File: config.mk
export PLATFORM = asap7
export DESIGN_NAME = mc_control_unit
export DESIGN_NICKNAME = d
export VERILOG_FILES = /design/src/rtl/mc_control_unit.sv
export SDC_FILE = /design/constraint.sdc
export NUM_CORES = 1
export LEC_CHECK = 0
export BUFFER_PORTS_ARGS = -buffer_cell BUFx2_ASAP7_75t_R
export CORE_MARGIN = 1.2
export CORE_UTILIZATION = 54
export CORNER = BC
export CTS_CLUSTER_DIAMETER = 25
export DETAILED_ROUTE_END_ITERATION = 16
export PLACE_DENSITY = 0.95
export REMOVE_ABC_BUFFERS = 1
export SYNTH_ARGS = -nofsm -noshare
export SYNTH_HDL_FRONTEND = slang
export SYNTH_SLANG_ARGS = --single-unit
File: constraint.sdc
# times in ps, capacitances in fF
create_clock -name clk -period 480 [get_ports clk]
set_input_delay 96 -clock clk [delete_from_list [all_inputs] [get_ports clk]]
set_output_delay 96 -clock clk [all_outputs]
set_load 3 [all_outputs]
File: src/rtl/mc_control_unit.sv
// Multi-cycle control unit for an RV32I-style datapath.
//
// Sequences each instruction through FETCH -> DECODE -> EXECUTE -> [MEMORY] -> [WRITEBACK]
// and drives the datapath strobes for each step. Illegal opcodes land in an absorbing TRAP
// state that only reset leaves.
//
// Optional feature: define MEM_TIMEOUT_EN to bound the FETCH/MEMORY handshake waits to
// MEM_WAIT_MAX cycles (timeout traps with bus_error). Without it, waits are unbounded and
// bus_error is tied low.
//
// Ports:
//   clk, rst_n           clock, synchronous active-low reset
//   instr_in, imem_ack   fetched instruction and fetch-complete handshake
//   imem_req             instruction fetch request
//   dmem_req, dmem_ack   data access request / completion
//   branch_taken         ALU compare result, used in EXECUTE for branches
//   ir_out               latched instruction register
//   alu_op, imm_en, sign_extender_en, sign_extender_type
//                        decode outputs, valid DECODE..WRITEBACK, 0 otherwise
//   rf_write_en, mem_read_en, mem_write_en, pc_write_en, pc_control
//                        per-state datapath strobes (pc_control 00 whenever pc_write_en=0)
//   state                current FSM state encoding
//   illegal_instr, bus_error
//                        sticky trap cause flags
module mc_control_unit #(
  parameter int unsigned IR_W         = 32,
  parameter int unsigned MEM_WAIT_MAX = 8
) (
  input  logic            clk,
  input  logic            rst_n,
  input  logic [IR_W-1:0] instr_in,
  output logic            imem_req,
  input  logic            imem_ack,
  output logic            dmem_req,
  input  logic            dmem_ack,
  input  logic            branch_taken,
  output logic [IR_W-1:0] ir_out,
  output logic            imm_en,
  output logic            rf_write_en,
  output logic            mem_read_en,
  output logic            mem_write_en,
  output logic            sign_extender_en,
  output logic            sign_extender_type,
  output logic [3:0]      alu_op,
  output logic [1:0]      pc_control,
  output logic            pc_write_en,
  output logic [2:0]      state,
  output logic            illegal_instr,
  output logic            bus_error
);

  typedef enum logic [2:0] {
    StFetch     = 3'd0,
    StDecode    = 3'd1,
    StExecute   = 3'd2,
    StMemory    = 3'd3,
    StWriteback = 3'd4,
    StTrap      = 3'd5
  } state_e;

  // Major opcodes, ir[6:2]
  localparam logic [4:0] OpcLoad   = 5'b00000;
  localparam logic [4:0] OpcOpImm  = 5'b00100;
  localparam logic [4:0] OpcAuipc  = 5'b00101;
  localparam logic [4:0] OpcStore  = 5'b01000;
  localparam logic [4:0] OpcOp     = 5'b01100;
  localparam logic [4:0] OpcLui    = 5'b01101;
  localparam logic [4:0] OpcBranch = 5'b11000;
  localparam logic [4:0] OpcJalr   = 5'b11001;
  localparam logic [4:0] OpcJal    = 5'b11011;

  localparam logic [3:0] AluAdd = 4'b0000;
  localparam logic [3:0] AluSub = 4'b0001;
  localparam logic [3:0] AluSll = 4'b0010;
  localparam logic [3:0] AluSrl = 4'b0100;
  localparam logic [3:0] AluSra = 4'b0101;
  localparam logic [3:0] AluXor = 4'b0110;
  localparam logic [3:0] AluOr  = 4'b0111;
  localparam logic [3:0] AluAnd = 4'b1000;
  localparam logic [3:0] AluBeq = 4'b1001;
  localparam logic [3:0] AluBne = 4'b1010;
  localparam logic [3:0] AluBlt = 4'b1011;
  localparam logic [3:0] AluBge = 4'b1100;
  localparam logic [3:0] AluSlt = 4'b1101;

  localparam logic [1:0] PcHold   = 2'b00;
  localparam logic [1:0] PcNext   = 2'b01;
  localparam logic [1:0] PcJump   = 2'b10;
  localparam logic [1:0] PcBranch = 2'b11;

  state_e          state_q;
  logic [IR_W-1:0] ir_q;
  logic            imem_req_q;
  logic            dmem_req_q;
  logic            illegal_q;
  logic            timeout;

  // ---------------------------------------------------------------------------------------------
  // Instruction classification
  // ---------------------------------------------------------------------------------------------
  logic [4:0] opc;
  logic [2:0] funct3;
  logic       alt;
  logic       is_load, is_store, is_branch, is_jump, is_op, legal;

  assign opc    = ir_q[6:2];
  assign funct3 = ir_q[14:12];
  assign alt    = ir_q[30];

  always_comb begin
    is_load   = (opc == OpcLoad);
    is_store  = (opc == OpcStore);
    is_branch = (opc == OpcBranch);
    is_jump   = (opc == OpcJal) || (opc == OpcJalr);
    is_op     = (opc == OpcOp);
    legal     = (ir_q[1:0] == 2'b11) &&
                (is_load || is_store || is_branch || is_jump || is_op ||
                 (opc == OpcOpImm) || (opc == OpcLui) || (opc == OpcAuipc));
  end

  // ---------------------------------------------------------------------------------------------
  // Decode outputs (combinational from IR, gated by state below)
  // ---------------------------------------------------------------------------------------------
  logic [3:0] dec_alu;
  logic       dec_imm;
  logic       dec_uns;
  logic       dec_valid;

  always_comb begin
    dec_alu = AluAdd;
    dec_imm = 1'b0;
    dec_uns = 1'b0;
    if (legal) begin
      dec_imm = !is_op;
      unique case (opc)
        OpcOpImm, OpcOp: begin
          unique case (funct3)
            3'b000:  dec_alu = (is_op && alt) ? AluSub : AluAdd;  // addi never subtracts
            3'b001:  dec_alu = AluSll;
            3'b010:  dec_alu = AluSlt;
            3'b011: begin
              dec_alu = AluSlt;
              dec_uns = 1'b1;
            end
            3'b100:  dec_alu = AluXor;
            3'b101:  dec_alu = alt ? AluSra : AluSrl;
            3'b110:  dec_alu = AluOr;
            default: dec_alu = AluAnd;
          endcase
        end
        OpcBranch: begin
          case (funct3)
            3'b000:  dec_alu = AluBeq;
            3'b001:  dec_alu = AluBne;
            3'b100:  dec_alu = AluBlt;
            3'b101:  dec_alu = AluBge;
            3'b110: begin
              dec_alu = AluBlt;
              dec_uns = 1'b1;
            end
            3'b111: begin
              dec_alu = AluBge;
              dec_uns = 1'b1;
            end
            default: dec_alu = AluAdd;
          endcase
        end
        OpcLoad: dec_uns = (funct3 == 3'b100) || (funct3 == 3'b101);  // lbu, lhu
        default: ;
      endcase
    end
  end

  assign dec_valid = (state_q == StDecode) || (state_q == StExecute) ||
                     (state_q == StMemory) || (state_q == StWriteback);

  assign alu_op             = dec_valid ? dec_alu : 4'b0000;
  assign imm_en             = dec_valid & dec_imm;
  assign sign_extender_en   = dec_valid & dec_imm;
  assign sign_extender_type = dec_valid & dec_uns;

  // ---------------------------------------------------------------------------------------------
  // Per-state datapath strobes
  // ---------------------------------------------------------------------------------------------
  always_comb begin
    rf_write_en  = 1'b0;
    mem_read_en  = 1'b0;
    mem_write_en = 1'b0;
    pc_write_en  = 1'b0;
    pc_control   = PcHold;
    unique case (state_q)
      StExecute: begin
        if (is_branch) begin
          pc_write_en = 1'b1;
          pc_control  = branch_taken ? PcBranch : PcNext;
        end
      end
      StMemory: begin
        mem_read_en  = is_load;
        mem_write_en = is_store;
        // A store retires on the ack edge, so the PC advances in that same cycle
        if (is_store && dmem_ack) begin
          pc_write_en = 1'b1;
          pc_control  = PcNext;
        end
      end
      StWriteback: begin
        rf_write_en = 1'b1;
        pc_write_en = 1'b1;
        pc_control  = is_jump ? PcJump : PcNext;
      end
      default: ;
    endcase
  end

  // ---------------------------------------------------------------------------------------------
  // Optional handshake timeout
  // ---------------------------------------------------------------------------------------------
`ifdef MEM_TIMEOUT_EN
  localparam int unsigned CntW = (MEM_WAIT_MAX > 1) ? $clog2(MEM_WAIT_MAX) : 1;

  logic [CntW-1:0] wait_cnt_q;
  logic            bus_error_q;
  logic            waiting;

  // The first FETCH cycle after reset has no request outstanding, so it is not a wait
  assign waiting   = ((state_q == StFetch) && imem_req_q && !imem_ack) ||
                     ((state_q == StMemory) && !dmem_ack);
  assign timeout   = waiting && (wait_cnt_q == CntW'(MEM_WAIT_MAX - 1));
  assign bus_error = bus_error_q;
`else
  assign timeout   = 1'b0;
  assign bus_error = 1'b0;
`endif

  // ---------------------------------------------------------------------------------------------
  // FSM with registered handshake requests
  // ---------------------------------------------------------------------------------------------
  always_ff @(posedge clk) begin
    if (!rst_n) begin
      state_q    <= StFetch;
      ir_q       <= '0;
      imem_req_q <= 1'b0;
      dmem_req_q <= 1'b0;
      illegal_q  <= 1'b0;
`ifdef MEM_TIMEOUT_EN
      wait_cnt_q  <= '0;
      bus_error_q <= 1'b0;
`endif
    end else begin
      unique case (state_q)
        StFetch: begin
          if (imem_req_q && imem_ack) begin
            ir_q       <= instr_in;
            imem_req_q <= 1'b0;
            state_q    <= StDecode;
          end else if (timeout) begin
            imem_req_q <= 1'b0;
            state_q    <= StTrap;
          end else begin
            imem_req_q <= 1'b1;
          end
        end
        StDecode: begin
          if (legal) begin
            state_q <= StExecute;
          end else begin
            illegal_q <= 1'b1;
            state_q   <= StTrap;
          end
        end
        StExecute: begin
          if (is_load || is_store) begin
            dmem_req_q <= 1'b1;
            state_q    <= StMemory;
          end else if (is_branch) begin
            imem_req_q <= 1'b1;
            state_q    <= StFetch;
          end else begin
            state_q <= StWriteback;
          end
        end
        StMemory: begin
          if (dmem_ack) begin
            dmem_req_q <= 1'b0;
            if (is_load) begin
              state_q <= StWriteback;
            end else begin
              imem_req_q <= 1'b1;
              state_q    <= StFetch;
            end
          end else if (timeout) begin
            dmem_req_q <= 1'b0;
            state_q    <= StTrap;
          end
        end
        StWriteback: begin
          imem_req_q <= 1'b1;
          state_q    <= StFetch;
        end
        default: ;  // StTrap absorbs until reset
      endcase
`ifdef MEM_TIMEOUT_EN
      // Counter only survives while the FSM is still waiting in the same state
      wait_cnt_q <= (waiting && !timeout) ? wait_cnt_q + CntW'(1) : '0;
      if (timeout) begin
        bus_error_q <= 1'b1;
      end
`endif
    end
  end

  assign imem_req      = imem_req_q;
  assign dmem_req      = dmem_req_q;
  assign ir_out        = ir_q;
  assign state         = state_q;
  assign illegal_instr = illegal_q;

endmodule
---- Yosys cells after proc, flatten, opt, wreduce, memory -nomap -nowiden ----
Cells that the tools add are included.
word-level totals
  input bits .............................. 37
  output and inout bits ................... 52
  flip-flop bits (word level) ............. 38
  logic and storage cells ................. 106
cells by class
  bitwise operators ....................... 3
  multiplexer cells ....................... 39
  reduce and logical (&&, ||, !) cells .... 33
  eq/ne operators ......................... 26
operators by type and width
  cell                number
  $pmux 4 s6          1
  $mux 1              19
  $mux 3              6
  $pmux 4 s4          1
  $eq 3x3->1 const B  5
  $eq 5x4->1 const B  3
  $eq 5x5->1 const B  3
  $pmux 3 s5          1
  $eq 3x2->1 const B  4
  $logic_or 1x1->1    12
  $eq 5x3->1 const B  2
  $ne 2x2->1 const B  5
  $reduce_or 2->1     5
  $mux 4              2
  $pmux 4 s2          1
  $eq 3x1->1 const B  2
  $logic_not 3->1     2
  $mux 2              3
  $pmux 1 s3          2
  $pmux 2 s3          1
  $reduce_and 3->1    2
  $logic_not 5->1     1
  $reduce_and 5->1    1
  $reduce_bool 5->1   1
  11 further kinds    16

---- Depth between registers and ports, before layout ----
Gate-level depths: netlist of run 1.
  depth in word-level cells ............... 11
  mapped depth ............................ 7
  mapped depth without buffers ............ 5

---- Worst setup path after synthesis of run 1 ----
No wires, ideal clock.
  path kind ............................... register to output
  start point ............................. register ir_q[2], in the netlist ir_out[2]
  end point ............................... output port sign_extender_en
  path buffers ............................ 1
  path slack .............................. 215.6 ps
  arrival ................................. 168.4 ps
  cell stages (with the launch flop) ...... 7
  data required time ...................... 384.0 ps
  path through ............................ DFFHQNx1 > INVx1 > AO21x1 > OA22x2 > NOR2x1 > OA21x2 > BUFx2
on the way
  longest elaborated chain between the ends .. 11
  elaborated cells on any way between the ends .. 21
  those cells by class .................... 8 x eq/ne; 1 x mux; 1 x bitwise; 11 x reduce/logical
ends and longest elaborated chain
  item                                                  RTL line  source
  from (decl)                                           92        logic [IR_W-1:0] ir_q;
  from (signal assigned)                                254       ir_q <= instr_in;
  $eq 5x4->1 / $logic_not 5->1 (equally long branches)  112, 111
  $logic_or 1x1->1 (5 in series)                        117       (is_load || is_store || is_branch || is_jump || is_op ||
  $logic_or 1x1->1 (2 in series)                        118       (opc == OpcOpImm) || (opc == OpcLui) || (opc == OpcAuipc));
  $logic_and 1x1->1                                     116       legal = (ir_q[1:0] == 2'b11) &&
  $mux 1 (*)                                            133       if (legal) begin
  $and 1x1->1 (*)                                       n/a
  to (decl)                                             42        output logic sign_extender_en,
Every way passes the cells marked *; elsewhere a longest branch is shown, timed or not.

---- Final worst setup path of run 1 ----
  start point ............................. register ir_q[5], in the netlist ir_out[5]
  end point ............................... output port pc_control[0]
on the way
  longest elaborated chain between the ends .. 4
  elaborated cells on any way between the ends .. 10
  those cells by class .................... 4 x eq/ne; 4 x mux; 2 x reduce/logical
ends and longest elaborated chain
  item                                                          RTL line  source
  $eq 5x5->1 / $eq 5x4->1 (equally long branches)               114, 112
  $logic_or 1x1->1 / $logic_and 1x1->1 (equally long branches)  114, 202
  $mux 2 / $mux 1 (equally long branches)                       210, 202
  $pmux 2 s3 (*)                                                191       unique case (state_q)
  to (decl)                                                     45        output logic [1:0] pc_control,
Marks and branches as above.

==> flow_summary_export.csv, run 1 <==
group,metric,value,unit
outcome,run_status,"finished, final reports clean",
route,drcViolationCount,0,
min_path,hold_depth,2,
logic_synthesis,yosys_register_bits,38,
setup_path,cp.arrival,235,ps
logic_synthesis,synthFlopType,"DFFHQNx1",
sta,slew_viol_final,0,
setup_path,crit_fanout,10,
sta,rsz0062_at_grt,"no",
power,p_int,0.314,mW
power,combinationalPowerShare,47.2,%
sta,holdWs,47.5,ps
sta,fin_crit,331,ps
setup_path,required,384,ps
route,drt_iter0_drc,33,
sta,skew,3.07,ps
min_path,hp-start,"illegal_instr",
sta,fmax,3.02,GHz
setup_path,r2r_cells,5,
placed_design,port_buffers,87,
logic_synthesis,synth_warnings,1,
die,initial_utilization,56.8,%
logic_synthesis,yosys.area_share.simple,25.2,%
min_path,hp-class,"flip-flop to flip-flop",
setup_path,start_kind,"flip-flop",
setup_path,cpMostUsedCell,"AND4x1",
power,clockPowerShare,12.1,%
power,p_leak,22.1,nW
sta,finalCritPeriodShare,69.1,%
die,die-area,94.8,sq um
sta,slew_headroom,62.1,%
setup_path,r2r-end,"ir_out[1]",
global_route,grt_first_pass_wirelength,981,microns
setup_path,cp_num_buf_inv,1,
final_layout,finish.net_count,349,
global_route,grt_overflow,0,
final_layout,areaGrowthSynthToFinish,22.8,%
power,p_sw_share,39.3,%
final_layout,n_fill_cell,269,
sta,fin_ws,149,ps
logic_synthesis,syn-cell-area,29.1,sq um
cts,cts_resized,0,
route,postRouteAntennaNets,0,
cts,h-tree-depth,2,
power,pwr-share-seq,40.6,%
setup_path,r2r-start,"state[2]",
global_route,grt_max_degree,39,
setup_path,regToRegSetupSlack,211,ps
logic_synthesis,async_reset_ff_share,0,%
logic_synthesis,synth_top_area_share,38.1,%
global_route,grt.total_usage,7.64,%
logic_synthesis,syn_inst,236,
cts,cts_tree,"done",
logic_synthesis,synth_fa_ha_area_share,0,%
final_layout,drive_above_1_share,49.8,%
die,die_y,9.74,microns
logic_synthesis,synth_compound_area_share,22.8,%
global_route,grt_pass1_vias,2208,
cts,clock-root-buffer,"BUFx2",
final_layout,finalNonFillerCells,365,
min_path,worstHoldEndpoint,"illegal_instr",
logic_synthesis,synth.distinct_cells,32,
route,routedWlPerCell,1.63,microns
setup_path,cpPeakStageDelay,65,ps
placed_design,post-place-ws,178,ps
logic_synthesis,syn_avg_cell_area,0.123,sq um
die,die_w,9.74,microns
cts,clock-sinks,38,
setup_path,crit_chain,"NOR2x1 > AND4x1 > AND4x1 > OR3x2 > AND2x2 > BUFx2",
logic_synthesis,synth_top_area_cell,"DFFHQNx1",
placed_design,dp.cells,357,
route,first_pass_iters,4,
cts,clock_path_buffers,2,
setup_path,critPathTopFamily,"simple AND/OR/NAND/NOR gates",
placed_design,place_hpwl,464,microns
die,coreArea,51.2,sq um
power,p_switching,0.204,mW
power,fin_total_pwr,0.518,mW
power,ir_worst_vdd,0.00249,V
logic_synthesis,synthTopCellsByArea,"DFFHQNx1 38%, OA211x2 14%, NAND2x1 12%",
cts,clk_latency,39,ps
sta,hold_viol_final,0,
route,via_per_inst,6.24,
setup_path,cp-end-kind,"output pin",
sta,worst_slew_pin_slew,121,ps
run,drv_cap,0,
logic_synthesis,synth_comb_area_leader,"simple AND/OR/NAND/NOR gates",
logic_synthesis,synth_xor_area_share,0.552,%
die,io_pins,89,
setup_path,cpMaxStageDelayCell,"DFFHQNx1",
route,routed_wl,596,microns
setup_path,worstSetupPathType,"flip-flop to output pin",
placed_design,place_congestion,0.579,
sta,tns,0,ps
cts,clkTransAtPathRegs,26,ps
final_layout,n_antenna_cell,0,
die,rows,26,
cts,cts_setup_buffers,0,
route,route.vias.total,2277,
sta,setup_viol,0,
power,powerDensity,14500,nW/um^2
logic_synthesis,seq_area_frac_synth,38.1,%
cts,cts_buffers,5,
cts,ctsHoldBuffers,0,
==> cells in the final DEF (no fill, tap or decap), drive strengths merged, types with 2 or more instances in the layout <==
master  instances
OR4             5
OR3             5
AO21            5
DFFHQN         38
AND2            8
NOR2            4
NAND2          40
AND4            8
AOI21           2
OA221           2
OR2             2
AND3            8
INV            43
OA211          34
BUF            94
OA21            5
==> per-layer routing <==
metal  track usage, %  routed length [microns]
M6                  0                        0
M3               12.5                      240
M2               16.1                      227
M5               3.13                       32
M4               6.12                       97
M7                  0                        0
==> through the flow <==
| stage | cell area (sq um) | util, % |
|---|---|---|
| floorplan | 27.1 | - |
| global route | 35.7 | 69.7 |
| finish | 35.7 | 69.7 |
| CTS | 35.7 | 69.7 |
| detailed placement | 35.1 | 68.5 |
| global placement | 35.1 | 68.5 |
==> layout make-up <==
cell class	count	area (sq um)	share of cell area (%)
clock inverter	2	0.146	0.408
multi-input combinational	137	14.1	39.6
timing repair buffer	88	6.43	18.0
sequential	38	11.1	31.0
clock buffer	6	0.481	1.35
inverter	41	1.87	5.23
tap	52	1.52	4.25
tie	1	0.0437	0.123
==> power groups by stage <==
stage	clock network [mW]	logic [mW]	registers, mW
6_report	0.0629	0.245	0.210
5_1_grt	0.0666	0.257	0.213
4_1_cts	0.0632	0.245	0.210
3_5_place_dp	0	0.244	0.215
3_3_place_gp	0	0.241	0.215
2_1_floorplan	0	0.198	0.211
==> cells in the mapped netlist (all sizes together), types with 2 or more instances <==
cell type and count:
OA221 2, AOI21 2, AND2 8, OR4 5
NAND2 40, AND4 8, AO21 5, OA211 34
AND3 8, INV 41, OA21 5, BUF 19
DFFHQN 38, OR2 2, NOR2 4, OR3 5
==> logic make-up (layout without fill, tap and decap cells) <==
family,count (synthesis),in the layout
XOR/XNOR,1,1
other,1,1
AO/OA/AOI/OAI,55,55
buffers and inverters,60,137
flip-flops,38,38
AND/OR/NAND/NOR,81,81
==> registers in the layout, indices dropped and copies added, names as in the netlist <==
name,count
dmem_req,1
imem_req,1
ir_out,32
state,3
illegal_instr,1
==> worst max path at each step <==
| stage | startpoint | end | cells after the start |
|---|---|---|---|
| after floorplan | imem_ack | state[0] | 5 |
| after global placement | imem_ack | ir_out[10] | 6 |
| after detailed placement | imem_ack | ir_out[17] | 6 |
| after CTS | ir_out[5] | pc_control[0] | 6 |
| after global routing | ir_out[5] | pc_control[0] | 6 |
| final | ir_out[5] | pc_control[0] | 6 |
==> worst reg2reg max path, stage delays in order, from the launching register on <==
cell,delay (ps)
DFFHQNx1,69
INVx4,13
OR5x2,73
BUFx3,65
NAND2x1,21
OA211x2,21
Power figures use the tool's default switching activity.
==> inputs of run 2 (changes only) <==
Settings changed: ABC_AREA set to 1, CORE_UTILIZATION 54 to 46, PLACE_DENSITY 0.95 to 0.9.
Clock period 480 ps to 280 ps, I/O delays scaled along.
==> flow_summary_export.csv, run 2 <==
group,metric,value,unit
outcome,run_status,"finished, final reports clean",
placed_design,place_hpwl,519,microns
min_path,hp-class,"primary input to flip-flop",
setup_path,worstSetupPathType,"flip-flop to output pin",
sta,skew,2.94,ps
run,drv_cap,0,
power,powerDensity,25000,nW/um^2
final_layout,final_area,40.0,sq um
logic_synthesis,async_reset_ff_share,0,%
logic_synthesis,yosysMostFrequentCell,"NAND2x1",
die,rows,30,
sta,hold_viol_final,0,
final_layout,drive_above_1_share,46.9,%
route,routed_wl,646,microns
cts,cts_buffers,5,
sta,fmax,3.68,GHz
die,coreArea,67.4,sq um
die,io_pins,89,
logic_synthesis,synth_top_area_share,34.3,%
final_layout,finish.net_count,390,
logic_synthesis,syn_inst,269,
logic_synthesis,syn-cell-area,32.3,sq um
die,initial_utilization,47.9,%
cts,clock_path_buffers,2,
die,die_y,10.8,microns
placed_design,post-place-ws,33.2,ps
route,route.m4.wl,102,microns
global_route,grt_pass1_vias,2439,
final_layout,final_common_cell,"BUFx2",
final_layout,largest_reg_flops,32,
logic_synthesis,synthTopCellsByArea,"DFFHQNx1 34%, NAND2x1 15%, OA211x2 12%",
cts,clock-root-buffer,"BUFx2",
placed_design,place_congestion,0.570,
global_route,grt_max_degree,39,
route,first_pass_iters,4,
logic_synthesis,synth_top_area_cell,"DFFHQNx1",
global_route,grt_first_pass_wirelength,1030,microns
route,m2_length,235,microns
route,routedWlPerCell,1.56,microns
sta,finalCritPeriodShare,97.1,%
setup_path,start_kind,"flip-flop",
logic_synthesis,seq_area_frac_synth,34.3,%
placed_design,dpl_cell_area,38.3,sq um
final_layout,areaGrowthSynthToFinish,23.9,%
route,via_per_inst,5.88,
final_layout,n_antenna_cell,0,
sta,fin_crit,272,ps
cts,h-tree-depth,2,
route,route.vias.total,2436,
setup_path,crit_fanout,5,
sta,fin_ws,8.18,ps
setup_path,r2r_cells,6,
cts,clkTransAtPathRegs,28,ps
placed_design,dp.cells,398,
logic_synthesis,synthTopCellsByCount,"54 x NAND2x1, 42 x INVx1, 38 x DFFHQNx1, 32 x OA211x2, 23 x NOR2x1",
logic_synthesis,synthFlopType,"DFFHQNx1",
setup_path,cp-end-kind,"output pin",
power,fin_total_pwr,0.999,mW
final_layout,finalNonFillerCells,414,
setup_path,required,224,ps
die,die-area,116,sq um
route,drt_iter0_drc,41,
global_route,grt.total_usage,6.93,%
sta,tns,0,ps
route,postRouteAntennaNets,0,
final_layout,final_cell_mix,"92 x BUFx2, 54 x NAND2x1, 42 x INVx1, 32 x OA211x2, 32 x DFFHQNx1",
cts,clk_latency,39,ps
route,drcViolationCount,0,
cts,clock-sinks,38,
logic_synthesis,syn_avg_cell_area,0.120,sq um
min_path,hold_depth,2,
route,dr_wl_m3,267,microns
power,p_leak,25.5,nW
logic_synthesis,synth.distinct_cells,26,
sta,slew_viol_final,0,
sta,setup_viol,0,
die,die_w,10.8,microns
setup_path,cp.arrival,216,ps
placed_design,port_buffers,87,
sta,worst_slew_pin_slew,93.0,ps
cts,ctsHoldBuffers,0,
sta,rsz0062_at_grt,"yes",
cts,cts_tree,"done",
logic_synthesis,yosys_register_bits,38,
power,ir_worst_vdd,0.00485,V
global_route,grt_overflow,0,
sta,slew_headroom,70.9,%
logic_synthesis,synth_warnings,1,
run 2: cell count changes in the layout (fill, tap and decap cells not counted), moves of 6 or more:
cell      previous run  this run
AND4x1               8         0
AOI21x1              2        13
BUFx3                1         8
DFFHQNx1            38        32
DFFHQNx2             0         6
NAND2x1             40        54
NOR2x1               4        23
OAI21x1              1         7
run 2: worst max-delay path, cell delays in order (launching register included):
cell and delay (ps):
DFFHQNx1 56, NAND3x1 36, NOR2x1 19, NAND3x1 16, NOR2x1 12, AOI21x1 12, NOR2x1 7, BUFx2 18
run 2: logic make-up after synthesis:
| logic type | after synthesis | share of synthesized area, % |
|---|---|---|
| and+or+nand+nor | 97 | 28.4 |
| buffers and inverters | 70 | 14.9 |
| AOI/OAI and AO/OA | 63 | 22.3 |
| DFF | 38 | 34.3 |
| other | 1 | 0.135 |
run 2: path summary, 6_finish.rpt:
kind                  from  slack [ps]                  to
max              ir_out[2]           8  sign_extender_type
min           instr_in[24]          34          ir_out[24]
max reg2reg       state[0]          78          ir_out[11]
min reg2reg  illegal_instr          37       illegal_instr
run 2: repair_timing:
action | 4_1_cts | 5_1_grt
gates resized for setup | 4 | 2
pin swaps | 0 | 1
setup buffers | 5 | 3
endpoints found under the setup margin | 5 | 9
run 2: final cells by class:
cell class                      instances  area (sq um)
Clock buffer                            7         0.831
Clock inverter                          1        0.0729
Fill cell                             391          27.4
Inverter                               50          2.43
Multi-Input combinational cell        160          16.4
Sequential cell                        38          11.2
Tap cell                               60          1.75
Tie cell                                1        0.0437
Timing Repair Buffer                   97          7.33
run 2: power breakdown:
group          switching (mW)  internal, mW  total, mW
Sequential             0.0584         0.303      0.361
Combinational           0.283         0.210      0.493
Clock                  0.0703        0.0744      0.145
run 2: metrics by stage:
| stage | hold slack (ps) | utilization (%) |
|---|---|---|
| after floorplan | 35.1 | - |
| after CTS | 33.0 | 59.0 |
| final | 33.8 | 59.4 |
| after detailed placement | 36.6 | 56.8 |
| after global routing | 31.3 | 59.4 |
| after global placement | 36.1 | 56.8 |
run 2: per-layer routing:
layer  vias up  share of wire, %  GRT usage (%)
M3         142                41           12.4
M4          47                16           4.96
M2        1237                36           14.0
M1        1010                 -              -
M6           0                 0              0
M7           -                 0              0
M5           0               6.2           3.01
==> inputs of run 3 (changes only) <==
Settings changed: CELL_PAD_IN_SITES_DETAIL_PLACEMENT set to 1, CELL_PAD_IN_SITES_GLOBAL_PLACEMENT set to 1, CORE_UTILIZATION 46 to 39, CTS_BUF_LIST set to BUFx4_ASAP7_75t_R, PLACE_DENSITY 0.9 to 0.95.
Clock period 280 ps to 260 ps, I/O delays scaled along.
==> flow_summary_export.csv, run 3 (synthesis results as in run 2) <==
group,metric,value,unit
final_layout,drive_above_1_share,52.0,%
cts,clock-root-buffer,"BUFx4",
cts,clkTransAtPathRegs,19,ps
power,p_leak,28.8,nW
die,rows,33,
outcome,run_status,"finished, final reports clean",
sta,hold_viol_final,0,
cts,cts_tree,"done",
route,drcViolationCount,0,
route,routed_wl,744,microns
die,die_y,11.5,microns
setup_path,r2r_cells,5,
cts,h-tree-depth,2,
cts,ctsHoldBuffers,0,
global_route,grt.total_usage,6.57,%
setup_path,cpMostUsedCell,"NOR2x1",
setup_path,critPathTopFamily,"simple AND/OR/NAND/NOR gates",
die,initial_utilization,40.2,%
final_layout,largest_reg_flops,32,
sta,rsz0062_at_grt,"yes",
cts,cts_buffers,5,
final_layout,n_fill_cell,627,
sta,worst_slew_pin_slew,175,ps
final_layout,areaGrowthSynthToFinish,31.5,%
final_layout,n_antenna_cell,0,
min_path,hp-start,"instr_in[25]",
power,fin_total_pwr,1.12,mW
route,route.vias.total,2508,
setup_path,cp-end-kind,"output pin",
placed_design,place_hpwl,554,microns
route,drt_iter0_drc,50,
run,drv_cap,0,
min_path,hp-class,"primary input to flip-flop",
setup_path,required,208,ps
sta,holdWs,28.0,ps
setup_path,cp.arrival,207,ps
power,powerDensity,26500,nW/um^2
power,ir_worst_vdd,0.00707,V
route,routedWlPerCell,1.70,microns
setup_path,regToRegSetupSlack,39,ps
die,coreArea,80.4,sq um
sta,fin_crit,259,ps
sta,skew,2.73,ps
sta,tns,0,ps
route,via_per_inst,5.74,
setup_path,crit_chain,"BUFx6f > INVx6 > NAND2x2 > NOR2x1 > NOR2x1 > AOI21x1 > NAND3x1 > NOR2x1 > BUFx3",
setup_path,cp_num_buf_inv,3,
placed_design,place_congestion,0.530,
global_route,grt_pass1_vias,2540,
final_layout,final_common_cell,"BUFx2",
global_route,grt_overflow,0,
cts,clock_path_buffers,2,
sta,setup_viol,0,
sta,slew_viol_final,0,
global_route,grt_max_degree,65,
sta,fmax,3.85,GHz
setup_path,r2r-end,"ir_out[20]",
min_path,worstHoldEndpoint,"ir_out[25]",
setup_path,cpMaxStageDelayCell,"DFFHQNx2",
setup_path,cpPeakStageDelay,51,ps
sta,slew_headroom,45.4,%
route,first_pass_iters,2,
placed_design,port_buffers,87,
final_layout,final_cell_mix,"79 x BUFx2, 50 x NAND2x1, 40 x INVx1, 32 x OA211x2, 31 x DFFHQNx1",
die,die_w,11.5,microns
cts,clock-sinks,38,
cts,clk_latency,42,ps
sta,finalCritPeriodShare,99.8,%
global_route,grt_first_pass_wirelength,1170,microns
setup_path,r2r-start,"state[1]",
die,die-area,132,sq um
setup_path,crit_fanout,5,
route,postRouteAntennaNets,0,
die,io_pins,89,
final_layout,finish.net_count,407,
setup_path,worstSetupPathType,"flip-flop to output pin",
setup_path,start_kind,"flip-flop",
min_path,hold_depth,2,
run 3: changes by cell type in the layout (fill, tap and decap cells not counted), moves of 4 or more:
cell / change
BUFx6f: +4
BUFx2: -13
BUFx3: +21
BUFx4: +6
NAND2x2: +4
NAND2x1: -4
run 3: what timing repair did:
item | in CTS | in global routing
cloned | 0 | 0
resized for setup | 20 | 8
endpoints found under the setup margin | 11 | 9
pin swaps | 5 | 9
setup buffers | 11 | 12
run 3: cell type report:
class	instances	area (sq um)	share of cell area [%]
multi-input combinational	160	16.9	39.8
sequential	38	11.2	26.3
timing repair buffer	114	9.17	21.6
inverter	50	2.51	5.90
tap	66	1.92	4.53
clock buffer	6	0.612	1.44
clock inverter	2	0.117	0.275
tie	1	0.0437	0.103
run 3: worst max-delay path by stage:
stage                         start  depth (start not counted)                 end
after floorplan            state[0]                          7            state[2]
final                     ir_out[4]                          9           alu_op[1]
after CTS                 ir_out[6]                          8  sign_extender_type
after global placement    ir_out[4]                          8       pc_control[0]
after global routing      ir_out[6]                          8  sign_extender_type
after detailed placement  ir_out[4]                          8       pc_control[0]
run 3: report_power, final:
group	internal [mW]	switching (mW)
Clock	0.0577	0.0750
Combinational	0.272	0.335
Sequential	0.328	0.0577
run 3: worst reg2reg max path, stage delays in order, from the launching register on:
cell      delay [ps]
DFFHQNx2          55
NAND2x2           22
NOR2x2            12
NAND2x2           12
BUFx6f            20
OA211x2           93
run 3: metal layers:
layer / wire length, microns / up-vias / track usage (%) / part of all wire [%]
M5: 39 / 0 / 2.36 / 5.2
M2: 277 / 1292 / 13.7 / 37
M1: - / 1043 / - / -
M6: 0 / 0 / 0 / 0
M3: 351 / 130 / 12.7 / 47
M4: 76 / 43 / 3.48 / 10
M7: 0 / - / 0 / 0
run 3: per-stage QoR:
stage,utilization [%],instances,area [sq um],worst slack [ps]
3_3_place_gp,48.0,406,38.6,30.2
2_1_floorplan,-,249,29.9,-5.61
4_1_cts,51.2,425,41.1,-1.53
5_1_grt,52.9,437,42.5,-7.47
3_5_place_dp,48.0,406,38.6,24.8
6_report,52.9,437,42.5,0.544
